The PDK used here is IHP SG13G2 with a modified .lib file: the timing, capacitance and power values were changed, while the .lef, .gds and wire RC files are unchanged. All results below are for the modified .lib, and differ from what the original PDK gives.

$ cat config.mk
export PLATFORM = ihp-sg13g2
export DESIGN_NAME = cpu_lsu
export DESIGN_NICKNAME = d
export VERILOG_FILES = /design/src/rtl/cpu_pkg.sv /design/src/rtl/lsu_align.sv /design/src/rtl/cpu_lsu.sv
export SDC_FILE = /design/constraint.sdc
export NUM_CORES = 1
export LEC_CHECK = 0
export ABC_AREA = 1
export BUFFER_PORTS_ARGS = -buffer_cell sg13g2_buf_2
export CORE_MARGIN = 25
export CORE_UTILIZATION = 30
export DETAILED_ROUTE_END_ITERATION = 8
export GPL_ROUTABILITY_DRIVEN = 0
export LIB_FILES = /design/modified/sg13g2_stdcell_typ_1p20V_25C.lib
export SLEW_MARGIN = 30
export SYNTH_ARGS = -nofsm -noshare
export SYNTH_HDL_FRONTEND = slang
export SYNTH_SLANG_ARGS = --single-unit
$ cat constraint.sdc
create_clock -name clk -period 0.9 [get_ports clk]
set_input_delay 0.045 -clock clk [delete_from_list [all_inputs] [get_ports clk]]
set_output_delay 0.045 -clock clk [all_outputs]
set_load 0.05 [all_outputs]
$ cat src/rtl/cpu_pkg.sv
// Shared CPU definitions: funct3 memory-width codes, exception causes
// and the load/store unit state encoding.
package cpu_pkg;

    localparam logic [2:0] F3_B  = 3'b000;
    localparam logic [2:0] F3_H  = 3'b001;
    localparam logic [2:0] F3_W  = 3'b010;
    localparam logic [2:0] F3_BU = 3'b100;
    localparam logic [2:0] F3_HU = 3'b101;

    localparam logic [3:0] CAUSE_LD_MISALIGN = 4'd4;
    localparam logic [3:0] CAUSE_LD_FAULT    = 4'd5;
    localparam logic [3:0] CAUSE_ST_MISALIGN = 4'd6;
    localparam logic [3:0] CAUSE_ST_FAULT    = 4'd7;

    typedef enum logic [1:0] {
        LSU_IDLE   = 2'd0,
        LSU_ACCESS = 2'd1,
        LSU_RESP   = 2'd2
    } lsu_state_e;

    // Halfwords need bit 0 clear; words (and any unlisted width,
    // which behaves as a word) need both low bits clear.
    function automatic logic is_misaligned(input logic [2:0] f3,
                                           input logic [1:0] lo);
        logic mis;
        mis = 1'b0;
        case (f3)
            F3_B, F3_BU: mis = 1'b0;
            F3_H, F3_HU: mis = lo[0];
            default:     mis = |lo;
        endcase
        return mis;
    endfunction

endpackage

$ cat src/rtl/lsu_align.sv
// Combinational lane logic for the load/store unit.
// Ports: funct3_i/addr_lo_i select width and lane; wdata_i -> wdata_o
// replicated store data, be_o byte enables, rdata_i -> ldata_o extended
// load value, lane_o the naturally aligned low address bits.
module lsu_align
    import cpu_pkg::*;
(
    input  logic [2:0]  funct3_i,
    input  logic [1:0]  addr_lo_i,
    input  logic [31:0] wdata_i,
    input  logic [31:0] rdata_i,
    output logic [1:0]  lane_o,
    output logic [3:0]  be_o,
    output logic [31:0] wdata_o,
    output logic [31:0] ldata_o
);

    logic [31:0] rsh;
    logic [7:0]  byte_sel;
    logic [15:0] half_sel;

    always_comb begin
        rsh      = rdata_i >> {addr_lo_i, 3'b000};
        byte_sel = rsh[7:0];
        half_sel = addr_lo_i[1] ? rdata_i[31:16] : rdata_i[15:0];

        lane_o  = 2'b00;
        be_o    = 4'b1111;
        wdata_o = wdata_i;
        ldata_o = rdata_i;

        case (funct3_i)
            F3_B, F3_BU: begin
                lane_o  = addr_lo_i;
                be_o    = 4'b0001 << addr_lo_i;
                wdata_o = {4{wdata_i[7:0]}};
                if (funct3_i == F3_B) begin
                    ldata_o = {{24{byte_sel[7]}}, byte_sel};
                end else begin
                    ldata_o = {24'b0, byte_sel};
                end
            end
            F3_H, F3_HU: begin
                lane_o  = {addr_lo_i[1], 1'b0};
                be_o    = 4'b0011 << {addr_lo_i[1], 1'b0};
                wdata_o = {2{wdata_i[15:0]}};
                if (funct3_i == F3_H) begin
                    ldata_o = {{16{half_sel[15]}}, half_sel};
                end else begin
                    ldata_o = {16'b0, half_sel};
                end
            end
            default: begin
                lane_o  = 2'b00;
                be_o    = 4'b1111;
                wdata_o = wdata_i;
                ldata_o = rdata_i;
            end
        endcase
    end

endmodule

$ cat src/rtl/cpu_lsu.sv
// Load/store unit: one outstanding access between execute and data memory.
// Execute side valid/ready (req_*), memory side req/ack (mem_*),
// load results to writeback (wb_*), completion/exception pulses
// (done, exc_valid, exc_cause). Sync active-high reset.
// Build option MISALIGN_TRAP_EN: misaligned H/W accesses trap (cause 4/6)
// instead of being silently aligned.
module cpu_lsu
    import cpu_pkg::*;
#(
    parameter int unsigned TIMEOUT_CYC = 255,
    parameter int unsigned TMO_W       = 8
) (
    input  logic        clk,
    input  logic        reset,
    input  logic        req_valid,
    output logic        req_ready,
    input  logic        req_load,
    input  logic        req_store,
    input  logic [2:0]  req_funct3,
    input  logic [31:0] req_addr,
    input  logic [31:0] req_wdata,
    input  logic [4:0]  req_rd,
    output logic        mem_req,
    output logic        mem_we,
    output logic [31:0] mem_addr,
    output logic [3:0]  mem_be,
    output logic [31:0] mem_wdata,
    input  logic        mem_ack,
    input  logic [31:0] mem_rdata,
    output logic        wb_valid,
    output logic [4:0]  wb_rd,
    output logic [31:0] wb_data,
    output logic        done,
    output logic        exc_valid,
    output logic [3:0]  exc_cause
);

    lsu_state_e state_q, state_d;

    logic             we_q,     we_d;
    logic             ld_q,     ld_d;
    logic [31:0]      addr_q,   addr_d;
    logic [3:0]       be_q,     be_d;
    logic [31:0]      wdata_q,  wdata_d;
    logic [2:0]       f3_q,     f3_d;
    logic [1:0]       lo_q,     lo_d;
    logic [4:0]       rd_q,     rd_d;
    logic [31:0]      wbdata_q, wbdata_d;
    logic [3:0]       cause_q,  cause_d;
    logic             fault_q,  fault_d;
    logic [TMO_W-1:0] tmo_q,    tmo_d;

    logic        idle;
    logic [2:0]  al_f3;
    logic [1:0]  al_lo;
    logic [1:0]  al_lane;
    logic [3:0]  al_be;
    logic [31:0] al_wdata;
    logic [31:0] al_ldata;
    logic        tmo_hit;

    assign idle = (state_q == LSU_IDLE);

    // While idle the aligner sees the incoming request; during the
    // access it sees the latched width/lane so it can extend read data.
    assign al_f3 = idle ? req_funct3    : f3_q;
    assign al_lo = idle ? req_addr[1:0] : lo_q;

    lsu_align u_align (
        .funct3_i  (al_f3),
        .addr_lo_i (al_lo),
        .wdata_i   (req_wdata),
        .rdata_i   (mem_rdata),
        .lane_o    (al_lane),
        .be_o      (al_be),
        .wdata_o   (al_wdata),
        .ldata_o   (al_ldata)
    );

    assign tmo_hit = (TIMEOUT_CYC != 0) &&
                     ((32'(tmo_q) + 32'd1) == 32'(TIMEOUT_CYC));

    always_comb begin
        state_d  = state_q;
        we_d     = we_q;
        ld_d     = ld_q;
        addr_d   = addr_q;
        be_d     = be_q;
        wdata_d  = wdata_q;
        f3_d     = f3_q;
        lo_d     = lo_q;
        rd_d     = rd_q;
        wbdata_d = wbdata_q;
        cause_d  = cause_q;
        fault_d  = fault_q;
        tmo_d    = tmo_q;

        case (state_q)
            LSU_IDLE: begin
                if (req_valid) begin
                    we_d    = req_store;
                    ld_d    = req_load;
                    addr_d  = {req_addr[31:2], 2'b00};
                    be_d    = al_be;
                    wdata_d = al_wdata;
                    f3_d    = req_funct3;
                    lo_d    = al_lane;
                    rd_d    = req_rd;
                    fault_d = 1'b0;
                    tmo_d   = '0;
                    state_d = LSU_ACCESS;
`ifdef MISALIGN_TRAP_EN
                    if (is_misaligned(req_funct3, req_addr[1:0])) begin
                        fault_d = 1'b1;
                        cause_d = req_store ? CAUSE_ST_MISALIGN
                                            : CAUSE_LD_MISALIGN;
                        state_d = LSU_RESP;
                    end
`endif
                end
            end
            LSU_ACCESS: begin
                if (mem_ack) begin
                    if (ld_q) begin
                        wbdata_d = al_ldata;
                    end
                    tmo_d   = '0;
                    state_d = LSU_RESP;
                end else if (tmo_hit) begin
                    fault_d = 1'b1;
                    cause_d = we_q ? CAUSE_ST_FAULT : CAUSE_LD_FAULT;
                    tmo_d   = '0;
                    state_d = LSU_RESP;
                end else begin
                    tmo_d = tmo_q + 1'b1;
                end
            end
            LSU_RESP: begin
                state_d = LSU_IDLE;
            end
            default: begin
                state_d = LSU_IDLE;
            end
        endcase
    end

    always_ff @(posedge clk) begin
        if (reset) begin
            state_q  <= LSU_IDLE;
            we_q     <= 1'b0;
            ld_q     <= 1'b0;
            addr_q   <= '0;
            be_q     <= '0;
            wdata_q  <= '0;
            f3_q     <= '0;
            lo_q     <= '0;
            rd_q     <= '0;
            wbdata_q <= '0;
            cause_q  <= '0;
            fault_q  <= 1'b0;
            tmo_q    <= '0;
        end else begin
            state_q  <= state_d;
            we_q     <= we_d;
            ld_q     <= ld_d;
            addr_q   <= addr_d;
            be_q     <= be_d;
            wdata_q  <= wdata_d;
            f3_q     <= f3_d;
            lo_q     <= lo_d;
            rd_q     <= rd_d;
            wbdata_q <= wbdata_d;
            cause_q  <= cause_d;
            fault_q  <= fault_d;
            tmo_q    <= tmo_d;
        end
    end

    assign req_ready = idle;
    assign mem_req   = (state_q == LSU_ACCESS);
    assign mem_we    = we_q;
    assign mem_addr  = addr_q;
    assign mem_be    = be_q;
    assign mem_wdata = wdata_q;
    assign done      = (state_q == LSU_RESP);
    assign wb_valid  = (state_q == LSU_RESP) && ld_q && !fault_q;
    assign exc_valid = (state_q == LSU_RESP) && fault_q;
    assign wb_rd     = rd_q;
    assign wb_data   = wbdata_q;
    assign exc_cause = cause_q;

endmodule

$ cat ihp-sg13g2_excerpts/config.mk
# Excerpt of ihp-sg13g2/config.mk
# A value set with ?= is a default, which the design's own settings replace.
export DONT_USE_CELLS += \
sg13g2_lgcp_1 \
sg13g2_sighold \
sg13g2_slgcp_1 \
sg13g2_dfrbp_2
export IO_PLACER_V ?= Metal2
export IO_PLACER_H ?= Metal3
export CORE_MARGIN ?= 17.5
export PLACE_DENSITY ?= 0.65
export MIN_ROUTING_LAYER    ?= Metal2
export MAX_ROUTING_LAYER    ?= Metal5
$ cat ihp-sg13g2_excerpts/tech.lef
# Excerpt of ihp-sg13g2/lef/sg13g2_tech.lef
LAYER Metal1
  TYPE ROUTING ;
  DIRECTION HORIZONTAL ;
  PITCH 0.42 ;
  WIDTH 0.16 ;
END Metal1
LAYER Metal2
  TYPE ROUTING ;
  DIRECTION VERTICAL ;
  PITCH 0.48 ;
  WIDTH 0.20 ;
END Metal2
LAYER Metal3
  TYPE ROUTING ;
  DIRECTION HORIZONTAL ;
  PITCH 0.42 ;
  WIDTH 0.20 ;
END Metal3
LAYER Metal4
  TYPE ROUTING ;
  DIRECTION VERTICAL ;
  PITCH 0.48 ;
  WIDTH 0.20 ;
END Metal4
LAYER Metal5
  TYPE ROUTING ;
  DIRECTION HORIZONTAL ;
  PITCH 0.42 ;
  WIDTH 0.20 ;
END Metal5
# Excerpt of ihp-sg13g2/lef/sg13g2_stdcell.lef
SITE CoreSite
  CLASS CORE ;
  SIZE 0.48 BY 3.78 ;
END CoreSite
$ cat ihp-sg13g2_excerpts/setRC.tcl
# Excerpt of ihp-sg13g2/setRC.tcl
# kohm/um and pF/um, for estimates until the routed wires are extracted.
set_layer_rc -layer Metal2 -resistance 2.53519E-03 -capacitance 1.69121E-04
set_layer_rc -layer Metal3 -resistance 1.54329E-03 -capacitance 1.82832E-04
set_layer_rc -layer Metal4 -resistance 6.31424E-04 -capacitance 1.66454E-04
set_layer_rc -layer Metal5 -resistance 6.84051E-04 -capacitance 8.57431E-05
set_wire_rc -signal -resistance 2.07259E-03 -capacitance 1.73072E-04
set_wire_rc -clock -resistance 2.48603E-03 -capacitance 1.44812E-04
$ cat ihp-sg13g2_excerpts/modified/cells.lib
/* Modified .lib (not the original IHP SG13G2 values) */
/* An excerpt, not the whole library; the values are the modified ones that the flow read. Cells:
   for some kinds of gate, the type with the most instances after synthesis of run 1. Some cells of
   the worst setup path after synthesis of run 1 are included. Some of that path's arcs have their
   delay table, with only the index points near the path's slews and loads. Further tables are
   examples, with their first few index points only. Everything else is left out. */
/* /design/modified/sg13g2_stdcell_typ_1p20V_25C.lib (modified) */
library (sg13g2_stdcell_typ_1p20V_25C) {
  delay_model : table_lookup;
  capacitive_load_unit (1,pf);
  leakage_power_unit : "1pW";
  time_unit : "1ns";
  voltage_unit : "1V";
  nom_voltage : 1.2;
  power_lut_template (POWER_7x7ds1) {
    variable_1 : input_transition_time;
    variable_2 : total_output_net_capacitance;
  }
  lu_table_template (TIMING_DELAY_7x7ds1) {
    variable_1 : input_net_transition;
    variable_2 : total_output_net_capacitance;
  }
  power_lut_template (passive_POWER_7x1ds1) {
    variable_1 : input_transition_time;
  }
  cell (sg13g2_a21oi_1) {
    area : 9.072;
    cell_leakage_power : 56.0937;
    pin (Y) {
      direction : "output";
      function : "!((A1*A2)+B1)";
      max_capacitance : 0.3;
      timing () {
        related_pin : "A1";
        timing_sense : negative_unate;
        timing_type : combinational;
        cell_rise (TIMING_DELAY_7x7ds1) {
          index_1 ("0.0186, 0.0966");
          index_2 ("0.001, 0.0234, 0.039");
          values ( \
            "0.0379973, 0.144749, 0.217676", \
            "0.0588447, 0.171041, 0.244311" \
          );
        }
      }
      internal_power () {
        related_pin : "B1";
        rise_power (POWER_7x7ds1) {
          index_1 ("0.0186, 0.0966, 0.174");
          index_2 ("0.001, 0.0234, 0.039");
          values ( \
            "0.00207249, 0.002486, 0.00244785", \
            "0.00201756, 0.00225601, 0.0023004", \
            "0.00215988, 0.00218527, 0.00224026" \
          );
        }
      }
    }
    pin (A1) {
      direction : "input";
      capacitance : 0.00289336;
    }
    pin (A2) {
      direction : "input";
      capacitance : 0.00292751;
    }
    pin (B1) {
      direction : "input";
      capacitance : 0.00276316;
    }
  }
  cell (sg13g2_and2_1) {
    area : 9.072;
    cell_leakage_power : 67.4289;
    pin (X) {
      direction : "output";
      function : "(A*B)";
      max_capacitance : 0.3;
      timing () {
        related_pin : "A";
        timing_sense : positive_unate;
        timing_type : combinational;
        cell_rise (TIMING_DELAY_7x7ds1) {
          index_1 ("0.0186, 0.0966");
          index_2 ("0.001, 0.0234, 0.039");
          values ( \
            "0.0464082, 0.0945574, 0.125149", \
            "0.068941, 0.117772, 0.14831" \
          );
        }
      }
    }
    pin (A) {
      direction : "input";
      capacitance : 0.00274596;
    }
    pin (B) {
      direction : "input";
      capacitance : 0.00273901;
    }
  }
  cell (sg13g2_buf_1) {
    area : 7.2576;
    cell_leakage_power : 44.1268;
    pin (X) {
      direction : "output";
      function : "A";
      max_capacitance : 0.3;
      timing () {
        related_pin : "A";
        timing_sense : positive_unate;
        timing_type : combinational;
        cell_rise (TIMING_DELAY_7x7ds1) {
          index_1 ("0.0186, 0.0966");
          index_2 ("0.001, 0.0234, 0.039");
          values ( \
            "0.0397607, 0.092252, 0.127113", \
            "0.0663794, 0.119382, 0.1543" \
          );
        }
      }
    }
    pin (A) {
      direction : "input";
      capacitance : 0.00230866;
    }
  }
  cell (sg13g2_dfrbpq_1) {
    area : 48.9888;
    cell_leakage_power : 306.31;
    pin (Q) {
      direction : "output";
      function : "IQ";
      max_capacitance : 0.3;
      timing () {
        related_pin : "CLK";
        timing_sense : non_unate;
        timing_type : rising_edge;
        cell_rise (TIMING_DELAY_7x7ds1) {
          index_1 ("0.0186, 0.0966");
          index_2 ("0.001, 0.0234");
          values ( \
            "0.167254, 0.237065", \
            "0.207455, 0.277881" \
          );
        }
      }
    }
    pin (CLK) {
      direction : "input";
      capacitance : 0.00285277;
      internal_power () {
        rise_power (passive_POWER_7x1ds1) {
          index_1 ("0.0186, 0.0966, 0.174");
          values ( \
            "0.0163493, 0.0157775, 0.0158166" \
          );
        }
      }
    }
    pin (D) {
      direction : "input";
      capacitance : 0.00146221;
    }
    pin (RESET_B) {
      direction : "input";
      capacitance : 0.00523926;
    }
    ff (IQ,IQN) {
      clear : "RESET_B'";
      clocked_on : "CLK";
      next_state : "D";
    }
  }
  cell (sg13g2_inv_1) {
    area : 5.4432;
    cell_leakage_power : 54.8128;
    pin (Y) {
      direction : "output";
      function : "!(A)";
      max_capacitance : 0.3;
    }
    pin (A) {
      direction : "input";
      capacitance : 0.00252336;
    }
  }
  cell (sg13g2_inv_2) {
    area : 7.2576;
    pin (Y) {
      direction : "output";
      function : "!(A)";
      max_capacitance : 0.6;
      timing () {
        related_pin : "A";
        timing_sense : negative_unate;
        timing_type : combinational;
        cell_rise (TIMING_DELAY_7x7ds1) {
          index_1 ("0.0186, 0.0966");
          index_2 ("0.001, 0.0468");
          values ( \
            "0.0126961, 0.0598545", \
            "0.0239011, 0.0899684" \
          );
        }
      }
    }
    pin (A) {
      direction : "input";
      capacitance : 0.00499389;
    }
  }
  cell (sg13g2_nand2_1) {
    area : 7.2576;
    cell_leakage_power : 42.2477;
    pin (Y) {
      direction : "output";
      function : "!(A*B)";
      max_capacitance : 0.3;
    }
    pin (A) {
      direction : "input";
      capacitance : 0.00294365;
    }
    pin (B) {
      direction : "input";
      capacitance : 0.00303768;
    }
  }
  cell (sg13g2_nand3_1) {
    area : 9.072;
    pin (Y) {
      direction : "output";
      function : "!(A*B*C)";
      max_capacitance : 0.3;
      timing () {
        related_pin : "A";
        timing_sense : negative_unate;
        timing_type : combinational;
        cell_fall (TIMING_DELAY_7x7ds1) {
          index_1 ("0.3294, 0.6408");
          index_2 ("0.001, 0.0234");
          values ( \
            "0.0875983, 0.252078", \
            "0.114087, 0.325368" \
          );
        }
      }
    }
    pin (A) {
      direction : "input";
      capacitance : 0.00293737;
    }
    pin (B) {
      direction : "input";
      capacitance : 0.00306968;
    }
    pin (C) {
      direction : "input";
      capacitance : 0.00303875;
    }
  }
  cell (sg13g2_nor2b_1) {
    area : 9.072;
    pin (Y) {
      direction : "output";
      function : "!(A+!B_N)";
      max_capacitance : 0.3;
      timing () {
        related_pin : "A";
        timing_sense : negative_unate;
        timing_type : combinational;
        cell_rise (TIMING_DELAY_7x7ds1) {
          index_1 ("0.0186, 0.0966");
          index_2 ("0.001, 0.0234");
          values ( \
            "0.0264915, 0.126066", \
            "0.0436906, 0.15252" \
          );
        }
      }
    }
    pin (A) {
      direction : "input";
      capacitance : 0.00304042;
    }
    pin (B_N) {
      direction : "input";
      capacitance : 0.00235657;
    }
  }
  cell (sg13g2_nor3_1) {
    area : 9.072;
    cell_leakage_power : 82.7232;
    pin (Y) {
      direction : "output";
      function : "!(A+B+C)";
      max_capacitance : 0.3;
    }
    pin (A) {
      direction : "input";
      capacitance : 0.00313142;
    }
    pin (B) {
      direction : "input";
      capacitance : 0.00314315;
    }
    pin (C) {
      direction : "input";
      capacitance : 0.00301471;
    }
  }
  cell (sg13g2_o21ai_1) {
    area : 9.072;
    cell_leakage_power : 86.1152;
    pin (Y) {
      direction : "output";
      function : "!((A1+A2)*B1)";
      max_capacitance : 0.3;
      timing () {
        related_pin : "A1";
        timing_sense : negative_unate;
        timing_type : combinational;
        cell_rise (TIMING_DELAY_7x7ds1) {
          index_1 ("0.0186, 0.0966, 0.174");
          index_2 ("0.001, 0.0234, 0.039");
          values ( \
            "0.0608258, 0.203501, 0.301195", \
            "0.086767, 0.232989, 0.330942", \
            "0.103634, 0.258226, 0.356537" \
          );
        }
      }
      internal_power () {
        related_pin : "B1";
        rise_power (POWER_7x7ds1) {
          index_1 ("0.0186, 0.0966, 0.174");
          index_2 ("0.001, 0.0234");
          values ( \
            "0.00296896, 0.00386929", \
            "0.00270009, 0.00345551", \
            "0.00296003, 0.00320192" \
          );
        }
      }
    }
    pin (A1) {
      direction : "input";
      capacitance : 0.00323669;
    }
    pin (A2) {
      direction : "input";
      capacitance : 0.00320698;
    }
    pin (B1) {
      direction : "input";
      capacitance : 0.00308124;
    }
  }
  cell (sg13g2_tiehi) {
    area : 7.2576;
    cell_leakage_power : 38.9043;
    pin (L_HI) {
      direction : "output";
      function : "1";
    }
  }
  cell (sg13g2_xor2_1) {
    area : 14.5152;
    cell_leakage_power : 120.131;
    pin (X) {
      direction : "output";
      function : "(A^B)";
      max_capacitance : 0.3;
      timing () {
        related_pin : "A";
        timing_sense : non_unate;
        timing_type : combinational;
        cell_rise (TIMING_DELAY_7x7ds1) {
          index_1 ("0.0186, 0.0966, 0.174");
          index_2 ("0.001, 0.0234");
          values ( \
            "0.0599007, 0.19448", \
            "0.0890864, 0.228242", \
            "0.106947, 0.256663" \
          );
        }
      }
    }
    pin (A) {
      direction : "input";
      capacitance : 0.00597508;
    }
    pin (B) {
      direction : "input";
      capacitance : 0.00534103;
    }
  }
}
Results with the modified .lib:
; Cells and area after synthesis of run 1, for the excerpt's cell types
[synth_cell_usage]
columns = cell, count, area_um2
row1 = a21oi_1, 138, 1251.9
row2 = dfrbpq_1, 123, 6025.6
row3 = o21ai_1, 103, 934.4
row4 = inv_1, 101, 549.8
row5 = nand2_1, 47, 341.1
row6 = buf_1, 41, 297.6
row7 = nor3_1, 37, 335.7
row8 = nor2b_1, 35, 317.5
row9 = nand3_1, 10, 90.7
row10 = xor2_1, 4, 58.1
row11 = inv_2, 2, 14.5
row12 = and2_1, 1, 9.1
row13 = tiehi, 1, 7.3
row14 = types not in the excerpt (16), 99, 1039.1
row15 = all cells, 742, 11272.3

; Cell delays on the worst setup path before layout of run 1
; OpenSTA, ideal clock, no wires.
[synth_path_start]
path_type = register to register
launch_clk_at_ns = 0.0000
[synth_path_arcs]
columns = cell, arc, edges, input_slew_ns, fanout, load_pF, arc_delay_ns, t_out_ns
row1 = dfrbpq_1, CLK to Q, rise to rise, 0.0000, 5, 0.0181, 0.2108, 0.2108
row2 = inv_1, A to Y, rise to fall, 0.0885, 2, 0.0086, 0.0448, 0.2556
row3 = nor2_1, B to Y, fall to rise, 0.0321, 3, 0.0555, 0.2694, 0.5250
row4 = nand3_1, A to Y, rise to fall, 0.3490, 1, 0.0026, 0.1014, 0.6264
row5 = buf_2, A to X, fall to fall, 0.0801, 10, 0.0266, 0.0997, 0.7261
row6 = inv_2, A to Y, fall to rise, 0.0432, 10, 0.0308, 0.0508, 0.7770
row7 = buf_1, A to X, rise to rise, 0.0513, 10, 0.0336, 0.1265, 0.9035
row8 = nand3_1, C to Y, rise to fall, 0.1160, 1, 0.0030, 0.0808, 0.9842
row9 = nor2b_1, A to Y, fall to rise, 0.0457, 1, 0.0031, 0.0422, 1.0264
row10 = nor2_1, B to Y, rise to fall, 0.0374, 1, 0.0015, 0.0212, 1.0476
[synth_capture]
arrival_time_ns = 1.0476
t_required_ns = 0.7739
slack_ns = -0.2738

Results with the modified .lib:
==> summary.md, run 1 <==
| Metric | Value |
|---|---|
| Status | `finished with violations` |
| Failing checks | `fanout limit, setup timing` |
| Port bufs | `221` |
| DR WL/cell | `26.92 um` |
| Slew Viols, Final | `0` |
| Antenna Nets Post-Route | `0` |
| Max Clock Freq | `0.9280 GHz` |
| Sinks on Clock Net | `123` |
| FF-to-FF path depth | `12` |
| Metal2 WL | `20,260 um` |
| Setup WS post-layout | `-0.1776 ns` |
| Tapcells | `0` |
| Final Hold Viols | `0` |
| Cell area after synthesis | `11,270 um^2` |
| Hold Path Origin | `mem_ack` |
| Initial antenna violation count | `0` |
| Number of diodes | `0` |
| Ys Warns | `1` |
| Cells after synthesis | `742` |
| Hold Path Stages | `5` |
| Synth top area cells | `dfrbpq_1, a21oi_1, o21ai_1` |
| Die Y | `243.8 um` |
| Min cycle time layout | `1.078 ns` |
| Total GRT Usage | `0.08169` |
| WP depth | `12` |
| CP Buf/Inv Count | `4` |
| Root Buffer | `buf_8` |
| Vias in the first global route | `7,447` |
| Number of DRC violations after detailed-routing iteration 0 | `467` |
| Critical Path Max Stage Delay | `0.20 ns` |
| Most used DFF post-synth | `dfrbpq_1` |
| CTS buffer count | `49` |
| Setup CP Type | `register to register` |
| Max-cap viol count | `0` |
| DR pass1 iterations | `4` |
| Post-synth top area share | `0.5346` |
| Relative slew slack | `0.9288` |
| Sequential element share of the synthesized area | `0.5346` |
| Worst-Skew Late Latency | `0.29 ns` |
| Metal4 routed WL | `1310 um` |
| Startpoint Class | `register` |
| Worst flop-to-flop path endpoint | `wb_data[14]` |
| Initial Util | `0.3091` |
| Endpoints failing setup | `122` |
| First-pass GRT wire length | `54,460 um` |
| Die ar. | `59,460 um^2` |
| Drt total wl | `37,960 um` |
| Detailed-route via count | `7,287` |
| Reg-to-reg slack, setup | `-0.18 ns` |
| Critical path arrival | `1.23 ns` |
| Pwr per Cell Area | `1213 nW/um^2` |
| Core footprint | `36,470 um^2` |
| Most common cell after layout, fill and taps aside | `buf_2` |
| Commonest non-fill, non-tap cells in the layout | `buf_2, tiehi, dfrbpq_1, buf_1, o21ai_1` |
| Total power draw | `25.19 mW` |
| RSZ-0062 raised after global routing | `yes` |
| CP most frequent cell | `nand2_2` |
| Worst Tran Pin Value | `0.1785 ns` |
| Routed length on Metal3 | `16,380 um` |
| Unique masters post-synth | `29` |
| Worst path cell trace | `buf_2, inv_4, nand2_2, nand2_2, nand2_2, nand2_2, buf_1, nand2_2, buf_4, o21ai_1, nor3_2, nor2b_1` |
| Clk_skew | `0.005736 ns` |
| CTS tree | `done` |
| Worst min path class | `input pin to register` |
| Drt drc | `0` |
| LEAKAGE | `735.5 nW` |
| Nets | `1,517` |
| Via density | `5.168` |
| Detailed-placement wirelength estimate | `27,180 um` |
| RR Startpoint | `state_q[1]` |
| Area Overhead vs Synth | `84.24%` |
| H-tree depth | `5` |
| Peak supply drop | `16,530 uV` |
| Cell accounting for the most synthesized area | `dfrbpq_1` |
| Rows | `50` |
| Mean Syn Cell Area | `15.19 um^2` |
| Die width | `243.8 um` |
| Dpl cell area | `15,380 um^2` |
| Largest net degree at the start of global routing | `17` |
| Clock Path Buffers | `3` |
| CP Capture Type | `register` |
| Grt ovf | `0` |
| CTS clock-pin slew for the worst setup and hold paths | `0.02 ns` |
| I/O pin count | `225` |
| Synth Register Bits | `123` |
| WP data required | `1.06 ns` |
| Final Cycle Share | `1.197` |
| CP Max Fanout | `7` |
| Share of cells above drive strength 1 | `0.3752` |
| Max-fanout violation count | `1` |
| CP max-delay cell | `dfrbpq_2` |
| WHS Endpoint | `tmo_q[0]` |
| Final instance area | `20,770 um^2` |
| Delay-heaviest family, CP | `simple AND/OR/NAND/NOR gates` |
-- layer usage --
metal | vias up | part of all wire | global-route usage
Metal5 | - | 0.00029 | 0
Metal4 | 6 | 0.035 | 0.0009593
Metal3 | 208 | 0.43 | 0.1280
Metal2 | 3291 | 0.53 | 0.2059
Metal1 | 3782 | - | -
-- synthesized netlist by cell type, types with 2 or more instances --
cell / instances
buf_2: 3
a22oi_1: 15
buf_1: 41
nand2_2: 6
nand2_1: 47
nor2_2: 7
nor2_1: 33
o21ai_1: 103
nand2b_2: 2
inv_2: 2
a21o_1: 9
nand3_1: 10
dfrbpq_1: 123
nor3_2: 2
buf_8: 5
nor2b_1: 35
xor2_1: 4
a21oi_1: 138
nor3_1: 37
nor2b_2: 3
inv_1: 101
nand2b_1: 9
-- how the worst max path moves through the flow --
stage	from	end	slack, ns
detailed placement	state_q[1]	wb_data[31]	-0.18
finish	state_q[1]	wb_data[14]	-0.18
CTS	state_q[0]	wb_data[3]	-0.15
global placement	state_q[1]	wb_data[31]	-0.18
floorplan	state_q[1]	wb_data[12]	-0.1
global route	state_q[1]	wb_data[25]	-0.23
-- kinds of logic after synthesis --
logic type | synth area share
AND/OR/NAND/NOR | 0.1489
other | 0.001288
XOR/XNOR | 0.005151
AO/OA/AOI/OAI | 0.2185
flip-flops | 0.5346
buffers and inverters | 0.09159
-- power breakdown --
part	switching [mW]	internal, mW
Sequential	0.136	11.7
Combinational	1.95	2.26
Clock	2.17	7.01
-- worst reg2reg max path, stage by stage, from the launching register on --
cell,delay [ns]
dfrbpq_2,0.20
buf_2,0.07
inv_4,0.02
nand2_2,0.07
nand2_2,0.04
nand2_2,0.08
nand2_2,0.08
buf_1,0.08
nand2_2,0.04
buf_4,0.07
o21ai_1,0.11
nor3_2,0.05
nor2b_1,0.04
-- state kept, by name, indices dropped and copies added, names as in the netlist --
| name | count |
|---|---|
| mem_wdata | 32 |
| wb_data | 32 |
| mem_addr | 30 |
| tmo_q | 8 |
| wb_rd | 5 |
| mem_be | 4 |
| f3_q | 3 |
| exc_cause | 2 |
| lo_q | 2 |
| state_q | 2 |
| fault_q | 1 |
| ld_q | 1 |
| mem_we | 1 |
-- stage by stage --
| step | setup TNS, ns | std cells | hold slack [ns] | utilization | setup WS, ns |
|---|---|---|---|---|---|
| after floorplan | -2.393 | 866 | 0.1301 | - | -0.09518 |
| after global placement | -7.367 | 1199 | 0.1799 | 0.4214 | -0.1816 |
| after global routing | -17.35 | 1410 | 0.004660 | 0.5695 | -0.2324 |
| final | -10.29 | 1410 | 0.02554 | 0.5695 | -0.1776 |
| after detailed placement | -10.27 | 1200 | 0.1802 | 0.4216 | -0.1836 |
| after CTS | -10.09 | 1391 | 0.001883 | 0.5489 | -0.1477 |
-- final cells by class --
cell class / instances / area, um^2
multi-input combinational: 463 / 4732
tie: 126 / 914.5
inverter: 104 / 606.0
sequential: 123 / 6031
clock buffer: 54 / 1550
fill: 1912 / 15700
timing repair buffer: 540 / 6936
-- repair_timing --
action | CTS | global route
endpoints found under the setup margin | 110 | 128
pin swaps | 42 | 53
setup buffers | 52 | 29
resized for setup | 155 | 100
endpoints found under the hold margin | 84 | 0
hold buffers | 89 | 0
(Power assumes the default switching activity.)
==> run 2, diff against run 1 <==
==> constraint.sdc (replaced) <==
create_clock -name clk -period 1.1 [get_ports clk]
set_input_delay 0.11 -clock clk [delete_from_list [all_inputs] [get_ports clk]]
set_output_delay 0.11 -clock clk [all_outputs]
set_load 0.05 [all_outputs]
Results with the modified .lib:
==> run 2 against run 1 <==
The run ends with fanout limit unresolved. Final cell count fell by 9.9%. Fmax rose by 1.2%. Clock power fell by 18%. Power fell by 22%. Sequential share of layout area rose by 5.2 points. Die area did not move. First-iteration DRC count fell by 22%. Sequential power fell by 18%. Combinational power fell by 43%. Non-clock buffer count fell by 139. Core utilization fell by 8.7 points. Clock skew fell by 0.0016 ns.
==> summary.md, run 2 (synthesis results as in run 1) <==
| Metric | Value |
|---|---|
| RSZ-0062 raised after global routing | `yes` |
| Detailed-route via count | `6,619` |
| Max-cap viol count | `0` |
| CTS clock-pin slew for the worst setup and hold paths | `0.02 ns` |
| Vias in the first global route | `6,897` |
| Pwr per Cell Area | `1112 nW/um^2` |
| First-pass GRT wire length | `50,140 um` |
| Max-fanout violation count | `1` |
| Relative slew slack | `0.9108` |
| Number of DRC violations after detailed-routing iteration 0 | `365` |
| Rows | `50` |
| Drt total wl | `34,410 um` |
| Clk_skew | `0.004142 ns` |
| Number of diodes | `0` |
| Antenna Nets Post-Route | `0` |
| Startpoint Class | `register` |
| Initial antenna violation count | `0` |
| Via density | `5.208` |
| Grt ovf | `0` |
| Worst-Skew Late Latency | `0.29 ns` |
| Status | `finished with violations` |
| Root Buffer | `buf_8` |
| Most common cell after layout, fill and taps aside | `buf_2` |
| DR WL/cell | `27.08 um` |
| Max Clock Freq | `0.9388 GHz` |
| Die Y | `243.8 um` |
| Final Hold Viols | `0` |
| LEAKAGE | `832.2 nW` |
| Total GRT Usage | `0.07600` |
| Worst Tran Pin Value | `0.2237 ns` |
| CP max-delay cell | `dfrbpq_2` |
| Min cycle time layout | `1.065 ns` |
| Port bufs | `221` |
| Dpl cell area | `14,570 um^2` |
| Die width | `243.8 um` |
| Die ar. | `59,460 um^2` |
| Post-layout util | `0.4824` |
| CTS buffer count | `49` |
| I/O pin count | `225` |
| H-tree depth | `5` |
| Endpoints failing setup | `0` |
| Final instance area | `17,590 um^2` |
| Share of cells above drive strength 1 | `0.2903` |
| Failing checks | `fanout limit` |
| Core footprint | `36,470 um^2` |
| Area Overhead vs Synth | `56.06%` |
| CP Max Fanout | `5` |
| Worst min path class | `input pin to register` |
| Slew Viols, Final | `0` |
| CP most frequent cell | `nor2_1` |
| Setup WS post-layout | `0.03482 ns` |
| Final Cycle Share | `0.9683` |
| Peak supply drop | `16,320 uV` |
| DR pass1 iterations | `4` |
| Largest net degree at the start of global routing | `17` |
| Fill cell count | `2,170` |
| Tapcells | `0` |
| Clock Path Buffers | `3` |
| Nets | `1,378` |
| Drt drc | `0` |
| Sinks on Clock Net | `123` |
| WP data required | `1.26 ns` |
| Critical path arrival | `1.23 ns` |
| Pre-CTS worst setup slack | `-0.04283 ns` |
| Setup CP Type | `register to register` |
| CP Capture Type | `register` |
| Critical Path Max Stage Delay | `0.20 ns` |
| CTS tree | `done` |
| Detailed-placement wirelength estimate | `26,880 um` |
| Commonest non-fill, non-tap cells in the layout | `buf_2, a21oi_1, tiehi, dfrbpq_1, o21ai_1` |
| Worst path cell trace | `nor2_2, buf_8, nor2b_2, nor2b_2, nand2_1, nor2_1, nor2_1, nor3_2, buf_8, buf_1, buf_2, nor2_1, nor2_1` |
| Total power draw | `19.57 mW` |
| Initial Util | `0.3091` |
==> run 2: cell types whose count changed in the layout (fill, tap and decap cells not counted), sizes merged <==
cell         previous run  this run
dlygate4sd3            89        63
buf                   505       392
==> run 2: what timing repair did <==
action	in CTS	in global routing
hold buffers	60	3
setup buffers	5	12
endpoints found under the setup margin	33	48
pin swaps	3	22
endpoints found under the hold margin	60	3
gates resized for setup	7	47
==> run 2: layout make-up <==
type | count | area (um^2) | share of cell area
Timing Repair Buffer | 401 | 4180 | 0.2376
Clock buffer | 54 | 1550 | 0.08808
Sequential cell | 123 | 6029 | 0.3427
Tie cell | 126 | 914.5 | 0.05198
Multi-Input combinational cell | 463 | 4335 | 0.2464
Inverter | 104 | 584.2 | 0.03321
==> run 2: per-stage QoR <==
step	hold WS, ns	setup TNS [ns]	cells
2_1_floorplan	0.1951	0	866
3_3_place_gp	0.2447	-0.5077	1137
3_5_place_dp	0.2469	-0.5359	1137
4_1_cts	0.002825	0	1256
5_1_grt	0.003665	-0.2514	1271
6_report	0.01367	0	1271
==> run 2: metal layers <==
metal   GRT usage  wire [um]  vias to the layer above
Metal3     0.1248      15770                      177
Metal5          0          0                        -
Metal1          -          -                     3484
Metal4   0.003173       1247                        0
Metal2     0.1820      17400                     2958
==> run 2: path summary, 6_finish.rpt <==
kind	from	end	slack [ns]	depth (start not counted)
worst max-delay path	state_q[1]	wb_data[15]	0.03	13
worst min-delay path	req_wdata[19]	mem_wdata[19]	0.01	3
worst max register to register	state_q[1]	wb_data[15]	0.03	13
worst min register to register	mem_wdata[5]	mem_wdata[5]	0.27	2
==> run 2: worst max-delay path: cells and delay by family (launching register included) <==
kind	cells	cell delay [ns]
simple gates	9	0.46
buf+inv	4	0.27
flops	1	0.20
==> run 2: power by group <==
part	internal (mW)	switching (mW)
Clock	5.74	1.79
Combinational	1.02	1.36
Sequential	9.54	0.111
==> run 3, diff against run 2 <==
--- a/config.mk
+++ b/config.mk
@@ -12,6 +12,7 @@
 export DETAILED_ROUTE_END_ITERATION = 8
 export GPL_ROUTABILITY_DRIVEN = 0
 export LIB_FILES = /design/modified/sg13g2_stdcell_typ_1p20V_25C.lib
+export REMOVE_ABC_BUFFERS = 1
 export SLEW_MARGIN = 30
 export SYNTH_ARGS = -nofsm -noshare
 export SYNTH_HDL_FRONTEND = slang
Results with the modified .lib:
==> run 3 against run 2 <==
Critical path type unchanged. Fmax down 2.4%. Critical path depth down 2. Via count down 0.54%. Clock-buffer cell count unchanged. The flow still finishes with violations (fanout limit). Sequential power about the same. Clock power about the same. Combinational power up 4%. Power up 0.34%. Register-to-register slack worse by 0.03 ns.
==> summary.md, run 3 (synthesis results as in run 1) <==
| Metric | Value |
|---|---|
| H-tree depth | `5` |
| Antenna Nets Post-Route | `0` |
| Endpoints failing setup | `0` |
| Max Clock Freq | `0.9162 GHz` |
| Area Overhead vs Synth | `58.26%` |
| Fill cell count | `2,159` |
| WHS Endpoint | `mem_we` |
| Clock Path Buffers | `3` |
| Peak supply drop | `13,870 uV` |
| Via density | `5.151` |
| Slew Viols, Final | `0` |
| Share of cells above drive strength 1 | `0.3052` |
| I/O pin count | `225` |
| Nets | `1,385` |
| Worst-Skew Late Latency | `0.28 ns` |
| Detailed-placement wirelength estimate | `26,610 um` |
| Startpoint Class | `register` |
| Clk_skew | `0.004762 ns` |
| Die ar. | `59,460 um^2` |
| Pwr per Cell Area | `1101 nW/um^2` |
| Final Cycle Share | `0.9922` |
| Root Buffer | `buf_8` |
| WHS | `0.01498 ns` |
| Critical Path Max Stage Delay | `0.20 ns` |
| Worst path cell trace | `nor2_2, buf_8, nor2b_2, nand2b_2, nand2_2, buf_8, nand2_2, buf_8, o21ai_1, nor3_2, nor2b_1` |
| Setup WS post-layout | `0.008589 ns` |
| Sinks on Clock Net | `123` |
| CTS clock-pin slew for the worst setup and hold paths | `0.02 ns` |
| Drt drc | `0` |
| First-pass GRT wire length | `49,130 um` |
| Tapcells | `0` |
| CTS tree | `done` |
| Grt ovf | `0` |
| Placed Cells | `1,138` |
| DR pass1 iterations | `4` |
| Initial antenna violation count | `0` |
| Vias in the first global route | `6,759` |
| Number of DRC violations after detailed-routing iteration 0 | `331` |
| FF-to-FF path depth | `11` |
| Commonest non-fill, non-tap cells in the layout | `buf_2, a21oi_1, tiehi, dfrbpq_1, o21ai_1` |
| CP most frequent cell | `buf_8` |
| Failing checks | `fanout limit` |
| Number of diodes | `0` |
| Detailed-route via count | `6,583` |
| Core footprint | `36,470 um^2` |
| CP max-delay cell | `dfrbpq_2` |
| Final Hold Viols | `0` |
| Hold Path Stages | `3` |
| Most common cell after layout, fill and taps aside | `buf_2` |
| LEAKAGE | `824.4 nW` |
| Status | `finished with violations` |
| CP Capture Type | `register` |
| Worst min path class | `input pin to register` |
| Setup CP Type | `register to register` |
| Relative slew slack | `0.9146` |
| Critical path arrival | `1.25 ns` |
| Worst flop-to-flop path endpoint | `wb_data[10]` |
| Final Non-Filler Cells | `1,278` |
| CTS buffer count | `49` |
| Min cycle time layout | `1.091 ns` |
| Pre-CTS worst setup slack | `-0.02446 ns` |
| Rows | `50` |
| Largest net degree at the start of global routing | `17` |
| Die Y | `243.8 um` |
| RR Startpoint | `state_q[0]` |
| Die width | `243.8 um` |
| Initial Util | `0.3091` |
| Reg-to-reg slack, setup | `0.009 ns` |
| Hold Path Origin | `req_store` |
| Drt total wl | `34,600 um` |
| Max-fanout violation count | `1` |
| Max-cap viol count | `0` |
| Port bufs | `221` |
| WP data required | `1.26 ns` |
| Total GRT Usage | `0.07468` |
| DR WL/cell | `27.07 um` |
| Worst Tran Pin Value | `0.2140 ns` |
| RSZ-0062 raised after global routing | `yes` |
| CP Max Fanout | `7` |
==> run 3: cell count changes in the layout (fill, tap and decap cells not counted), sizes merged <==
cell | before | now
buf | 392 | 404
dlygate4sd3 | 63 | 58
==> run 3: cell type report <==
type / count / area [um^2] / area share
sequential: 123 / 6029 / 0.3379
multi-input combinational: 463 / 4425 / 0.2480
timing repair buffer: 408 / 4345 / 0.2436
clock buffer: 54 / 1550 / 0.08685
tie: 126 / 914.5 / 0.05126
inverter: 104 / 577.0 / 0.03234
==> run 3: per-layer routing <==
layer / routed length (um) / vias to the layer above / part of all wire / GRT usage
Metal5: 0 / - / 0 / 0
Metal4: 959 / 0 / 0.028 / 0
Metal3: 16420 / 142 / 0.47 / 0.1314
Metal2: 17220 / 2939 / 0.50 / 0.1707
Metal1: - / 3502 / - / -
==> run 3: worst max path at each step <==
| stage | from | to | slack, ns | depth (start not counted) |
|---|---|---|---|---|
| CTS | state_q[0] | wb_data[12] | 0.002 | 11 |
| global placement | state_q[0] | wb_data[24] | 0.03 | 11 |
| finish | state_q[0] | wb_data[10] | 0.009 | 11 |
| global route | state_q[0] | wb_data[8] | -0.04 | 11 |
| detailed placement | state_q[0] | wb_data[24] | -0.02 | 11 |
| floorplan | state_q[0] | mem_be[2] | -1.90 | 7 |
==> run 3: timing repair <==
item                       CTS  global route
gates resized for setup      1            55
pin swaps                    2            17
hold buffers                57             1
hold endpoints to repair    57             1
setup endpoints to repair   12            60
setup buffers                2            26
==> run 3: report_power, final <==
part	switching (mW)	internal (mW)	total (mW)
logic	1.38	1.10	2.48
clock network	1.77	5.74	7.51
registers	0.106	9.54	9.65
==> run 3: per-stage QoR <==
stage,setup TNS (ns),area [um^2],util,power (mW)
floorplan,-138.69,11720,-,10.83
global placement,0,14720,0.4037,11.79
detailed placement,-0.1370,14720,0.4037,11.80
CTS,0,17230,0.4724,19.51
global route,-0.4785,17840,0.4892,20.15
finish,0,17840,0.4892,19.63
==> run 3: critical path: cells and delay by family, from the launching register on <==
kind / cells / cell delay [ns]
AOI/OAI and AO/OA: 1 / 0.12
and+or+nand+nor: 7 / 0.41
buffers and inverters: 3 / 0.22
DFF: 1 / 0.20
